--- config.mk ---
export PLATFORM = asap7
export DESIGN_NAME = mem_arbiter_rr
export DESIGN_NICKNAME = d
export VERILOG_FILES = /design/src/rtl/mem_arbiter_rr.sv
export SDC_FILE = /design/constraint.sdc
export NUM_CORES = 1
export LEC_CHECK = 0
export ABC_AREA = 1
export BUFFER_PORTS_ARGS = -buffer_cell BUFx2_ASAP7_75t_R
export CORE_MARGIN = 1
export CORE_UTILIZATION = 30
export CORNER = BC
export CTS_CLUSTER_SIZE = 14
export DETAILED_ROUTE_END_ITERATION = 10
export SETUP_SLACK_MARGIN = 40.0
export SLEW_MARGIN = 20
export SYNTH_ARGS = -nofsm -noshare
export SYNTH_HDL_FRONTEND = slang
export SYNTH_SLANG_ARGS = --single-unit
--- constraint.sdc ---
# times in ps, capacitances in fF
create_clock -name clk -period 310 [get_ports clk]
set_input_delay 31 -clock clk [delete_from_list [all_inputs] [get_ports clk]]
set_output_delay 31 -clock clk [all_outputs]
set_load 3 [all_outputs]
--- src/rtl/mem_arbiter_rr.sv ---
// rtl/mem_arbiter_rr.sv - round-robin arbiter sharing one word-wide memory port
module mem_arbiter_rr #(
  parameter int         M_WIDTH      = 32,
  parameter int         CLIENT_CNT   = 2,
  parameter int         READ_LATENCY = 1,
  parameter logic [1:0] MEM_ACC_8    = 2'b00,
  parameter logic [1:0] MEM_ACC_16   = 2'b01,
  parameter logic [1:0] MEM_ACC_32   = 2'b10
) (
  input  logic                                  clk,
  input  logic                                  rst,
  input  logic [CLIENT_CNT-1:0]                 client_reqs,
  input  logic [M_WIDTH*CLIENT_CNT-1:0]         client_addrs_packed,
  input  logic [CLIENT_CNT-1:0]                 client_wes,
  input  logic [2*CLIENT_CNT-1:0]               client_widths_packed,
  input  logic [M_WIDTH*CLIENT_CNT-1:0]         client_data_outs_packed,
  output logic [CLIENT_CNT-1:0]                 client_readies,
  output logic [CLIENT_CNT-1:0]                 client_errs,
  output logic [M_WIDTH-1:0]                    client_data_in,
  input  logic [M_WIDTH-1:0]                    mem_data_in,
  output logic [M_WIDTH-1:0]                    mem_data_out,
  output logic [M_WIDTH-$clog2(M_WIDTH/8)-1:0]  mem_addr,
  output logic [M_WIDTH/8-1:0]                  mem_wes,
  output logic                                  busy
);

  localparam int BYTES = M_WIDTH / 8;
  localparam int OFF_W = $clog2(BYTES);
  localparam int GW    = (CLIENT_CNT > 1) ? $clog2(CLIENT_CNT) : 1;
  localparam int CW    = (READ_LATENCY > 0) ? $clog2(READ_LATENCY + 1) : 1;

  typedef enum logic [1:0] {IDLE, ACCESS, DONE} state_t;

  state_t             state, state_next;
  logic [GW-1:0]      ptr, grant, arb_sel;
  logic               arb_found;
  logic [M_WIDTH-1:0] sel_addr, sel_data, read_aligned;
  logic [1:0]         sel_width, width_q;
  logic               sel_we, sel_err, we_q, err_q;
  logic [OFF_W-1:0]   sel_off, off_q;
  logic [CW-1:0]      cnt;
  logic               last_cycle;

  // Rotating priority search: first requester after the last grant, wrapping around.
  always_comb begin
    arb_sel   = ptr;
    arb_found = 1'b0;
    for (int i = 1; i <= CLIENT_CNT; i++) begin
      if (!arb_found && client_reqs[(int'(ptr) + i) % CLIENT_CNT]) begin
        arb_sel   = GW'((int'(ptr) + i) % CLIENT_CNT);
        arb_found = 1'b1;
      end
    end
  end

  assign sel_addr   = client_addrs_packed[int'(arb_sel)*M_WIDTH +: M_WIDTH];
  assign sel_data   = client_data_outs_packed[int'(arb_sel)*M_WIDTH +: M_WIDTH];
  assign sel_width  = client_widths_packed[int'(arb_sel)*2 +: 2];
  assign sel_we     = client_wes[arb_sel];
  assign sel_off    = sel_addr[OFF_W-1:0];
  assign last_cycle = (cnt == CW'(READ_LATENCY));

  // Misalignment and unknown width codes are rejected before touching memory.
  always_comb begin
    case (sel_width)
      MEM_ACC_8:  sel_err = 1'b0;
      MEM_ACC_16: sel_err = sel_addr[0];
      MEM_ACC_32: sel_err = |sel_off;
      default:    sel_err = 1'b1;
    endcase
  end

  // Read return: shift the addressed bytes down to bit 0 and clear unused upper bits.
  always_comb begin
    read_aligned = mem_data_in >> (8 * off_q);
    if (width_q == MEM_ACC_8) begin
      read_aligned[M_WIDTH-1:8] = '0;
    end else if (width_q == MEM_ACC_16) begin
      read_aligned[M_WIDTH-1:16] = '0;
    end
  end

  // State register.
  always_ff @(posedge clk) begin
    if (rst) begin
      state <= IDLE;
    end else begin
      state <= state_next;
    end
  end

  // Next-state and per-state outputs; write lanes fire only on the first access cycle.
  always_comb begin
    state_next     = state;
    busy           = (state != IDLE);
    client_readies = '0;
    client_errs    = '0;
    mem_wes        = '0;
    case (state)
      IDLE: begin
        if (arb_found) begin
          state_next = sel_err ? DONE : ACCESS;
        end
      end
      ACCESS: begin
        if (cnt == '0 && we_q) begin
          case (width_q)
            MEM_ACC_8:  mem_wes = BYTES'(1) << off_q;
            MEM_ACC_16: mem_wes = BYTES'(3) << off_q;
            default:    mem_wes = '1;
          endcase
        end
        if (last_cycle) begin
          state_next = DONE;
        end
      end
      DONE: begin
        client_readies[grant] = 1'b1;
        client_errs[grant]    = err_q;
        state_next            = IDLE;
      end
      default: state_next = IDLE;
    endcase
  end

  // Grant capture, memory port registers, latency counter and read-data sampling.
  always_ff @(posedge clk) begin
    if (rst) begin
      ptr            <= GW'(CLIENT_CNT - 1);
      grant          <= '0;
      width_q        <= '0;
      we_q           <= 1'b0;
      err_q          <= 1'b0;
      off_q          <= '0;
      cnt            <= '0;
      mem_addr       <= '0;
      mem_data_out   <= '0;
      client_data_in <= '0;
    end else begin
      case (state)
        IDLE: begin
          if (arb_found) begin
            ptr     <= arb_sel;
            grant   <= arb_sel;
            width_q <= sel_width;
            we_q    <= sel_we;
            err_q   <= sel_err;
            off_q   <= sel_off;
            cnt     <= '0;
            if (sel_err) begin
              client_data_in <= '0;
            end else begin
              mem_addr     <= sel_addr[M_WIDTH-1:OFF_W];
              mem_data_out <= sel_data << (8 * sel_off);
            end
          end
        end
        ACCESS: begin
          cnt <= cnt + 1'b1;
          if (last_cycle) begin
            client_data_in <= read_aligned;
          end
        end
        default: ;
      endcase
    end
  end

endmodule

Word level (Yosys, flattened, before mapping)
Index checks and enable logic that the tools add are counted.
W data, S select, Z words.
{ "op_classes": {"add_sub_neg": 3, "magnitude_cmp": 5, "eq_ne": 8, "shift": 7, "muxes": 33, "bitwise": 5, "reduce_logical": 15} }
{ "ops": {"columns": ["operator", "n"], "rows": [
  ["$shiftx A64 B7 Y32", 2],
  ["$mux W32", 3],
  ["$pmux W32 S2", 1],
  ["$mux W16", 2],
  ["$shl A32 B5 Y32", 1],
  ["$shr A32 B5 Y32", 1],
  ["$mux W1", 14],
  ["$mux W2", 5],
  ["$mux W4", 2],
  ["$mux W8", 1],
  ["$pmux W4 S2", 1],
  ["$eq A2 B1 Y1 const B", 3],
  ["$logic_not A2 Y1", 3],
  ["$lt A2 B3 Y1 const B", 2],
  ["$ne A2 B2 Y1 const B", 3],
  ["$reduce_and A2 Y1", 3],
  ["$eq A2 B2 Y1 const B", 2],
  ["$lt A1 B2 Y1 const B", 2],
  ["$pmux W2 S2", 1],
  ["$reduce_and A4 Y1", 1],
  ["$reduce_bool A2 Y1", 2],
  ["$shiftx A4 B3 Y2", 1],
  ["$shl A1 B2 Y4 const A", 1],
  ["$shl A2 B2 Y4 const A", 1],
  ["other kinds (12)", 18]
]} }
{ "totals": {"reg_bits": 105, "input_bits": 170, "out_inout_bits": 103, "wordCells": 87} }

Depth between registers and ports, before layout
Gate-level depths: netlist (run 1).
{ "depth": {"ltp_word": 15, "depth_mapped": 12, "depth_no_buf": 10} }

Worst setup path before layout (run 1)
Ideal clock, no wire load.
{ "synth_timing": {"path_kind": "register to register", "start": "reg ptr", "end": "reg mem_data_out[27]", "setup_ps": 14.1, "arrival_time_ps": 223.0, "required_time_ps": 295.9, "setup_slack_ps": 72.8, "path_stages_with_launch": 13, "path_buffers": 4, "period_less_slack_ps": 237.2, "cell_sequence": "DFFHQNx1 -> AND2x2 -> BUFx4f -> OAI21x1 -> NAND2x1 -> BUFx6f -> OAI21x1 -> AOI21x1 -> BUFx6f -> INVx5 -> BUFx6f -> NAND2x1 -> AOI21x1"} }
{ "synth_between": {"elab_chain_len": 13, "word_cells_on_any_way": 25, "classes_between": "add/sub: 2; eq/ne: 2; shift: 4; mux: 11; bitwise: 1; reduce/logical: 5"} }
{ "synth_rtl": {"columns": ["item", "line_no", "rtl"], "rows": [
  ["start: declaration", "35", "logic [GW-1:0] ptr, grant, arb_sel;"],
  ["start signal: assignment", "129", "ptr <= GW'(CLIENT_CNT - 1);"],
  ["start signal: assignment", "143", "ptr <= arb_sel;"],
  ["$add A1 B1 Y1", "49, 50", null],
  ["$mux W1 (not written as such) (3 in series)", "49", "if (!arb_found && client_reqs[(int'(ptr) + i) % CLIENT_CNT]) begin"],
  ["$mux W1", "49", null],
  ["$logic_not A1 Y1", "49", null],
  ["$logic_and A1 B1 Y1", "49", null],
  ["$mux W1", "49", null],
  ["$shiftx A64 B7 Y32 / $shiftx A4 B3 Y2 (equally long branches)", "56, 58", null],
  ["$reduce_or A2 Y1, or another cell as far along", "68", "MEM_ACC_32: sel_err = |sel_off;"],
  ["$pmux W1 S3", "65", "case (sel_width)"],
  ["$not A1 Y1 (no line)", null, null],
  ["$reduce_and A3 Y1 (no line)", null, null],
  ["end signal: assignment", "154", "mem_data_out <= sel_data << (8 * sel_off);"],
  ["end: declaration", "21", "output logic [M_WIDTH-1:0] mem_data_out,"]
]} }
Parallel ways exist; a longest one is shown, timed or not. The select of a mux whose other input is x is not followed.
A chain may end at the register's enable or synchronous reset.

Worst setup path in the final report (run 1)
{ "layout_timing": {"start": "reg ptr", "end": "reg mem_data_out[3]"} }
Same word-level chain as after synthesis.

==> flow_summary.json, run 1 <==
{
  "fillers": 1908,
  "ys_ff_latch": 105,
  "dp_hpwl_um": 2380,
  "cts_tree": "done",
  "r2r_slack_ps": 51,
  "port_buffers": 272,
  "via_per_inst": 6.42,
  "critical_path.max_stage_delay_ps": 55,
  "setup_ws_ps": 51.3,
  "critPathMaxFanout": 25,
  "worstPathCellList": "INVx1, NOR2x2, OAI21x1, NAND2x2, NAND3x1, AOI21x1, BUFx6f, BUFx6f, OA21x2, NOR2x1",
  "synth_top_area_share_pct": 28.2,
  "grt_pass1_wl_um": 4550,
  "insertion_delay_ps": 52,
  "crit-reg2reg-capture": "mem_data_out[3]$_SDFFE_PP0P_",
  "hold_depth": 3,
  "slowest_stage": "DFFHQNx2",
  "min_to": "we_q$_SDFFE_PP0P_",
  "diodes": 0,
  "hold_slack_ps": 4.00,
  "grt_overflow": 0,
  "peakVddDrop_mv": 3.84,
  "num_rows": 70,
  "drc": 0,
  "cp-start-kind": "flip-flop",
  "synth-seq-area-share_pct": 28.2,
  "p_per_area_mw_per_mm2": 16500,
  "netlist_top_cells_area": "DFFHQNx1, OAI21x1, AOI21x1",
  "cts_buffers": 9,
  "cp.required_ps": 357,
  "avgSynthCellArea_sq_um": 0.113,
  "multi_input_area_sq_um": 65.2,
  "hp-class": "in2reg",
  "critPathKind": "reg2reg",
  "finish.net_count": 1433,
  "p_leak_nw": 82.9,
  "vias": 9039,
  "core-area_sq_um": 358,
  "drive_gt1_share_pct": 40.0,
  "cp-end-kind": "flip-flop",
  "reg2reg_depth": 10,
  "setup_tns_ps": 0,
  "ys.warnings.count": 1,
  "areaGrowthSynthToFinish_pct": 26.4,
  "grt_max_degree": 52,
  "setup_viol": 0,
  "drtIter0Drc": 123,
  "track_usage_pct": 8.23,
  "dieHeight_um": 21.0,
  "drt-m2-wl_um": 1110,
  "numClockSinks": 105,
  "synth_area_sq_um": 108,
  "die-area_sq_um": 442,
  "initial_core_util_pct": 30.3,
  "synthCells": 961,
  "r2r-start": "ptr$_SDFFE_PP1P_",
  "synth_top_area_cell": "DFFHQNx1",
  "rsz0062_at_grt": "no",
  "cts.clk_slew.worst_paths_ps": 25,
  "fp.dieW_um": 21.0,
  "clockBufferDepth": 2,
  "first_pass_iters": 4,
  "antenna_left": 0,
  "ioPinCount": 273,
  "dp_slack_ps": 38.1,
  "path_buf_inv": 3,
  "cap_viol_max_count": 0,
  "synth_nets": 1131,
  "critPathArrivalTime_ps": 305,
  "h-tree-depth": 3,
  "post-route-period-util_pct": 83.4,
  "wire_per_inst_um": 2.13,
  "grt_pass1_vias": 8672,
  "fmax_ghz": 3.87,
  "slew_viol_final": 0,
  "gp_congestion": 0.563,
  "seq_area_sq_um": 30.6,
  "status": "finished clean",
  "wl_m3_um": 1370,
  "fin_crit_ps": 259,
  "worst_pin_slew_ps": 161,
  "wl_m4_um": 346,
  "synthDistinctLibCells": 26,
  "fin_total_pwr_mw": 2.27,
  "hp-start": "client_wes[0]",
  "slew_headroom_pct": 49.7,
  "routed_wl_um": 3000,
  "cts-root-buf": "BUFx4",
  "finClkSkew_ps": 3.23,
  "crit_family": "buffers and inverters",
  "finalHoldViolations": 0,
  "path_common_cell": "BUFx6f"
}
[cell usage after synthesis, drive strengths merged]
master and number:
AO32 3, INV 157, NAND3 1, BUF 69, AND3 16, AO22 8, OR2 4, OA21 31
NAND2 106, OR3 5, AND2 79, DFFHQN 105, AOI21 132, AO21 31, AO221 5, OA211 2
OAI21 149, NOR2 57, AOI211 1
[per-stage QoR]
step / instance area, sq um / std cells / util, %
finish: 137 / 1408 / 38.3
global route: 137 / 1408 / 38.3
CTS: 137 / 1408 / 38.2
detailed placement: 130 / 1331 / 36.2
global placement: 130 / 1331 / 36.2
floorplan: 108 / 961 / -
[flip-flops by register name (all words and copies together), names as in the netlist, 2 cells and up]
name and cells:
mem_addr 30, client_data_in 32, mem_data_out 32, width_q 2
off_q 2, state 2
[kinds of logic (layout without fill, tap and decap cells)]
group           count (synthesis)  after routing  share of synthesized area [%]
compound gates                362            362                           38.0
buf+inv                       226            533                           11.8
flops                         105            105                           28.2
simple gates                  268            268                           22.0
[layout by cell type, fill, tap and decap left out]
master / n
AND2x2: 79
AND3x1: 16
AO21x1: 31
AO221x1: 5
AO22x1: 8
AO32x1: 3
AOI211x1: 1
AOI21x1: 132
BUFx12: 2
BUFx2: 333
BUFx24: 3
BUFx3: 19
BUFx4: 9
BUFx6f: 7
CKINVDCx6p67: 1
DFFHQNx1: 103
DFFHQNx2: 2
INVx1: 152
INVx2: 3
INVx3: 1
INVx5: 1
INVx6: 2
NAND2x1: 103
NAND2x2: 3
NAND3x1: 1
NOR2x1: 52
NOR2x2: 5
OA211x2: 2
OA21x2: 31
OAI21x1: 149
OR2x2: 4
OR3x1: 5
[how the worst max path moves through the flow]
stage | from | end | slack [ps] | cells past startpoint
4_1_cts | ptr$_SDFFE_PP1P_ | mem_data_out[3]$_SDFFE_PP0P_ | 43 | 10
5_1_grt | ptr$_SDFFE_PP1P_ | mem_data_out[3]$_SDFFE_PP0P_ | 43 | 10
3_3_place_gp | ptr$_SDFFE_PP1P_ | mem_data_out[17]$_SDFFE_PP0P_ | 40 | 10
6_report | ptr$_SDFFE_PP1P_ | mem_data_out[3]$_SDFFE_PP0P_ | 51 | 10
2_1_floorplan | ptr$_SDFFE_PP1P_ | mem_data_out[27]$_SDFFE_PP0P_ | 73 | 12
3_5_place_dp | ptr$_SDFFE_PP1P_ | mem_data_out[17]$_SDFFE_PP0P_ | 38 | 10
[worst register-to-register path: stages, from the launching register on]
cell,delay (ps)
DFFHQNx2,55
INVx1,19
NOR2x2,21
OAI21x1,18
NAND2x2,18
NAND3x1,21
AOI21x1,13
BUFx6f,22
BUFx6f,37
OA21x2,23
NOR2x1,7
[layer usage]
metal,track usage [%],vias up,part of all wire [%]
M3,16.0,495,46
M2,17.7,4701,37
M7,0,-,0
M5,2.91,0,5.7
M1,-,3675,-
M6,0,0,0
M4,3.74,168,12
[what timing repair did]
action                                  CTS  global route
resized for setup                         2             4
endpoints found under the setup margin   12            70
hold buffers                             61             0
setup buffers                             0             0
hold endpoints to repair                 30             0
[area by class of cell]
type	count	area share [%]
inverters	157	5.10
repair buffers	360	20.0
multi-input cells	630	47.5
clock buffers	13	1.65
flip-flops and latches	105	22.3
clock inverters	3	0.425
well taps	140	2.98
[power breakdown]
part           total (mW)  internal, mW  switching (mW)
Combinational        1.18         0.448           0.736
Sequential          0.675         0.641          0.0335
Clock               0.409         0.209           0.200
Total                2.27          1.30           0.970
(Power assumes the default switching activity.)
==> run 2, diff against run 1 <==
==> constraint.sdc (replaced) <==
# times in ps, capacitances in fF
create_clock -name clk -period 255 [get_ports clk]
set_input_delay 25.5 -clock clk [delete_from_list [all_inputs] [get_ports clk]]
set_output_delay 25.5 -clock clk [all_outputs]
set_load 3 [all_outputs]
==> flow_summary.json, run 2 (synthesis gave the netlist of run 1 again) <==
{
  "ioPinCount": 273,
  "antenna_left": 0,
  "cts_buffers": 9,
  "seq_power_share_pct": 27.9,
  "clockBufferDepth": 2,
  "slew_viol_final": 0,
  "power_switching_mw": 1.26,
  "h-tree-depth": 3,
  "cp-end-kind": "flip-flop",
  "p_int_mw": 1.67,
  "dp_hpwl_um": 2350,
  "cts.clk_slew.worst_paths_ps": 27,
  "multi_input_area_sq_um": 66.2,
  "drive_gt1_share_pct": 45.2,
  "fin_crit_ps": 234,
  "insertion_delay_ps": 51,
  "cp.required_ps": 299,
  "routed_wl_um": 3150,
  "vias": 9474,
  "numClockSinks": 105,
  "gp_congestion": 0.565,
  "diodes": 0,
  "hold_slack_ps": 2.28,
  "final_common_cell": "BUFx2",
  "dpl-instance-area_sq_um": 131,
  "post-route-period-util_pct": 91.7,
  "finClkSkew_ps": 4.07,
  "initial_core_util_pct": 30.3,
  "finish.net_count": 1522,
  "layout_common_cells": "BUFx2, INVx1, OAI21x1",
  "critPathMaxFanout": 11,
  "finalHoldViolations": 0,
  "worst_pin_slew_ps": 111,
  "seq_area_sq_um": 30.6,
  "cap_viol_max_count": 0,
  "combPwrFrac_pct": 57.7,
  "setup_tns_ps": 0,
  "peakVddDrop_mv": 5.06,
  "first_pass_iters": 4,
  "setup_ws_ps": 21.0,
  "drtIter0Drc": 124,
  "hp-class": "in2reg",
  "grt_max_degree": 49,
  "setup_viol": 0,
  "die-area_sq_um": 442,
  "p_sw_share_pct": 43.0,
  "via_per_inst": 6.33,
  "critPathArrivalTime_ps": 278,
  "core-area_sq_um": 358,
  "final_cell_area_sq_um": 148,
  "p_leak_nw": 93.9,
  "dieHeight_um": 21.0,
  "track_usage_pct": 8.60,
  "clock_power_share_pct": 14.4,
  "final_cell_count_no_fill": 1497,
  "areaGrowthSynthToFinish_pct": 36.8,
  "dp_slack_ps": -0.183,
  "grt_overflow": 0,
  "drc": 0,
  "num_rows": 70,
  "fillers": 1840,
  "slew_headroom_pct": 65.3,
  "port_buffers": 272,
  "grt_pass1_wl_um": 4770,
  "fmax_ghz": 4.27,
  "rsz0062_at_grt": "yes",
  "wire_per_inst_um": 2.10,
  "cts_tree": "done",
  "cts-root-buf": "BUFx4",
  "status": "finished clean",
  "cp-start-kind": "flip-flop",
  "grt_pass1_vias": 9172,
  "fp.dieW_um": 21.0,
  "critPathKind": "reg2reg",
  "numPlacedInstances": 1341,
  "largestRegisters": "client_data_in x32, mem_data_out x32, mem_addr x30",
  "p_per_area_mw_per_mm2": 19700
}
==> run 2: power by group through the flow <==
stage	Combinational [mW]	Clock (mW)	Sequential, mW
after floorplan	1.17	0	0.839
after global placement	1.42	0	0.843
after detailed placement	1.43	0	0.843
after CTS	1.64	0.430	0.816
after global routing	1.76	0.447	0.822
final	1.69	0.420	0.817
==> run 2: path summary, 6_finish.rpt <==
| kind | startpoint | to | slack (ps) | cells past startpoint |
|---|---|---|---|---|
| hold / removal | mem_data_in[30] | client_data_in[30]$_SDFFE_PP0P_ | 2 | 4 |
| setup / recovery | ptr$_SDFFE_PP1P_ | mem_data_out[3]$_SDFFE_PP0P_ | 21 | 10 |
| setup reg to reg | ptr$_SDFFE_PP1P_ | mem_data_out[3]$_SDFFE_PP0P_ | 21 | 10 |
| hold reg to reg | client_data_in[1]$_SDFFE_PP0P_ | client_data_in[1]$_SDFFE_PP0P_ | 44 | 3 |
==> run 2: per-layer routing <==
metal | vias to the layer above | share of wire (%) | global-route usage [%] | wire length (um)
M7 | - | 0 | 0 | 0
M6 | 0 | 0 | 0 | 0
M5 | 0 | 5.0 | 2.42 | 157
M4 | 154 | 9.8 | 3.28 | 309
M3 | 495 | 48 | 17.4 | 1510
M2 | 4972 | 37 | 18.8 | 1170
M1 | 3853 | - | - | -
==> run 2: area by class of cell <==
class	instances	area share (%)
inverters	157	4.83
repair buffers	448	25.5
flip-flops and latches	105	20.7
repair inverters	1	0.0982
clock inverters	5	0.570
clock buffers	11	0.992
multi-input cells	630	44.6
well taps	140	2.75
==> run 2: what timing repair did <==
action	CTS	global route
endpoints found under the hold margin	34	1
setup buffers	22	10
gates cloned	12	0
gates resized for setup	78	24
pin swaps	11	7
hold buffers	95	1
endpoints found under the setup margin	99	101
==> run 2: critical path, cell delays in order (launching register included) <==
cell      delay [ps]
DFFHQNx2          58
INVx2             14
NOR2x2            15
OAI21x1           15
NAND2x2           14
NAND3x1           22
AOI21x1           15
BUFx10            24
BUFx12f           20
OA21x2            15
NOR2x1             7
==> run 2: through the flow <==
stage,util [%],total power [mW]
after floorplan,-,2.01
after global placement,36.5,2.27
after detailed placement,36.5,2.27
after CTS,40.9,2.89
after global routing,41.4,3.03
final,41.4,2.92
==> run 3, diff against run 2 <==
--- a/config.mk
+++ b/config.mk
@@ -12,6 +12,7 @@
 export CORNER = BC
 export CTS_CLUSTER_SIZE = 14
 export DETAILED_ROUTE_END_ITERATION = 10
+export GPL_TIMING_DRIVEN = 0
 export SETUP_SLACK_MARGIN = 40.0
 export SLEW_MARGIN = 20
 export SYNTH_ARGS = -nofsm -noshare
==> flow_summary.json, run 3 (synthesis gave the netlist of run 1 again) <==
{
  "track_usage_pct": 8.95,
  "antenna_left": 0,
  "fillers": 1834,
  "cts_buffers": 9,
  "multi_input_area_sq_um": 68.4,
  "areaGrowthSynthToFinish_pct": 45.2,
  "dieHeight_um": 21.0,
  "slowest_stage": "DFFHQNx2",
  "vias": 9767,
  "fin_crit_ps": 249,
  "cts-root-buf": "BUFx4",
  "slew_viol_final": 0,
  "dp_hpwl_um": 2570,
  "numClockSinks": 105,
  "peakVddDrop_mv": 4.76,
  "critPathKind": "reg2reg",
  "core-area_sq_um": 358,
  "grt_overflow": 0,
  "drive_gt1_share_pct": 49.5,
  "r2r_slack_ps": 6,
  "p_leak_nw": 104,
  "slew_headroom_pct": 81.4,
  "final_cell_area_sq_um": 157,
  "cts.clk_slew.worst_paths_ps": 28,
  "gp_congestion": 0.587,
  "seq_area_sq_um": 30.6,
  "numPlacedInstances": 1372,
  "reg2reg_depth": 12,
  "cp.required_ps": 298,
  "initial_core_util_pct": 30.3,
  "drtIter0Drc": 154,
  "first_pass_iters": 4,
  "fmax_ghz": 4.01,
  "num_rows": 70,
  "layout_common_cells": "BUFx2, INVx1, OAI21x1",
  "hp-class": "in2reg",
  "via_per_inst": 6.31,
  "final_cell_count_no_fill": 1549,
  "setup_viol": 0,
  "p_per_area_mw_per_mm2": 20100,
  "grt_max_degree": 19,
  "post-route-util_pct": 44.0,
  "hold_depth": 4,
  "finClkSkew_ps": 6.71,
  "insertion_delay_ps": 55,
  "cap_viol_max_count": 0,
  "die-area_sq_um": 442,
  "routed_wl_um": 3290,
  "grt_pass1_wl_um": 4890,
  "worstSetupStartpoint": "ptr$_SDFFE_PP1P_",
  "post-route-period-util_pct": 97.8,
  "critPathArrivalTime_ps": 292,
  "min_to": "mem_data_out[6]$_SDFFE_PP0P_",
  "diodes": 0,
  "cts_tree": "done",
  "status": "finished clean",
  "largestRegisters": "client_data_in x32, mem_data_out x32, mem_addr x30",
  "r2r-start": "ptr$_SDFFE_PP1P_",
  "fin_total_pwr_mw": 3.17,
  "finalHoldViolations": 0,
  "worst_pin_slew_ps": 59.5,
  "critical_path.max_stage_delay_ps": 57,
  "crit-reg2reg-capture": "mem_addr[7]$_SDFFE_PP0P_",
  "h-tree-depth": 3,
  "final_common_cell": "BUFx2",
  "clockBufferDepth": 2,
  "cp-start-kind": "flip-flop",
  "critPathMaxFanout": 10,
  "port_buffers": 271,
  "dpl-instance-area_sq_um": 133,
  "grt_pass1_vias": 9379,
  "hp-start": "client_data_outs_packed[6]",
  "drc": 0,
  "finish.net_count": 1574,
  "fp.dieW_um": 21.0,
  "rsz0062_at_grt": "yes",
  "wire_per_inst_um": 2.12,
  "worstPathCellList": "AND2x4, BUFx12f, OAI21x1, NAND2x1, BUFx6f, OAI21x1, AOI21x1, BUFx6f, BUFx12f, BUFx6f, OAI21x1, AOI21x1",
  "cp-end-kind": "flip-flop",
  "ioPinCount": 273
}
## run 3: through the flow
stage | setup WS, ps | setup TNS, ps | hold slack (ps)
finish | 5.66 | 0 | 3.33
global route | -1.76 | -28.2 | 0.713
CTS | 9.55 | 0 | 0.426
detailed placement | 0.0842 | 0 | 42.7
global placement | -0.365 | -0.425 | 42.5
floorplan | 24.4 | 0 | 29.5
## run 3: power by group
part / switching (mW) / internal, mW
Sequential: 0.0358 / 0.780
Clock: 0.241 / 0.213
Combinational: 1.04 / 0.854
Total: 1.32 / 1.85
## run 3: worst max path at each step
stage / endpoint / slack [ps]
after detailed placement: client_data_in[13]$_SDFFE_PP0P_ / 0.08
after global routing: mem_data_out[29]$_SDFFE_PP0P_ / -2
final: mem_addr[7]$_SDFFE_PP0P_ / 6
after floorplan: client_data_in[0]$_SDFFE_PP0P_ / 24
after global placement: client_data_in[19]$_SDFFE_PP0P_ / -0.4
after CTS: mem_data_out[13]$_SDFFE_PP0P_ / 10
## run 3: routing by layer
metal  track usage, %  up-vias  wire, um
M7                  0        -         0
M6                  0        0         0
M5               2.74        0       167
M4               3.79      166       337
M3               18.1      506      1560
M2               18.9     5138      1220
M1                  -     3957         -
## run 3: critical path: cells and delay by family (launching register included)
kind | cells | cell delay [ps]
buffers and inverters | 5 | 81
AO/OA/AOI/OAI | 5 | 54
AND/OR/NAND/NOR | 2 | 36
flip-flops | 1 | 57
## run 3: cell type report
class | count | area share [%]
Buffer | 69 | 5.77
Clock buffer | 12 | 1.21
Clock inverter | 4 | 0.407
Inverter | 157 | 4.53
Multi-Input combinational cell | 630 | 43.4
Sequential cell | 105 | 19.5
Tap cell | 140 | 2.59
Timing Repair Buffer | 432 | 22.6
## run 3: timing repair
action                                 in CTS  in global routing
hold buffers                               94                  2
setup endpoints to repair                 104                106
endpoints found under the hold margin      33                  2
gates cloned                                9                  5
setup buffers                              30                 21
pin swaps                                  19                 31
resized for setup                         112                 81
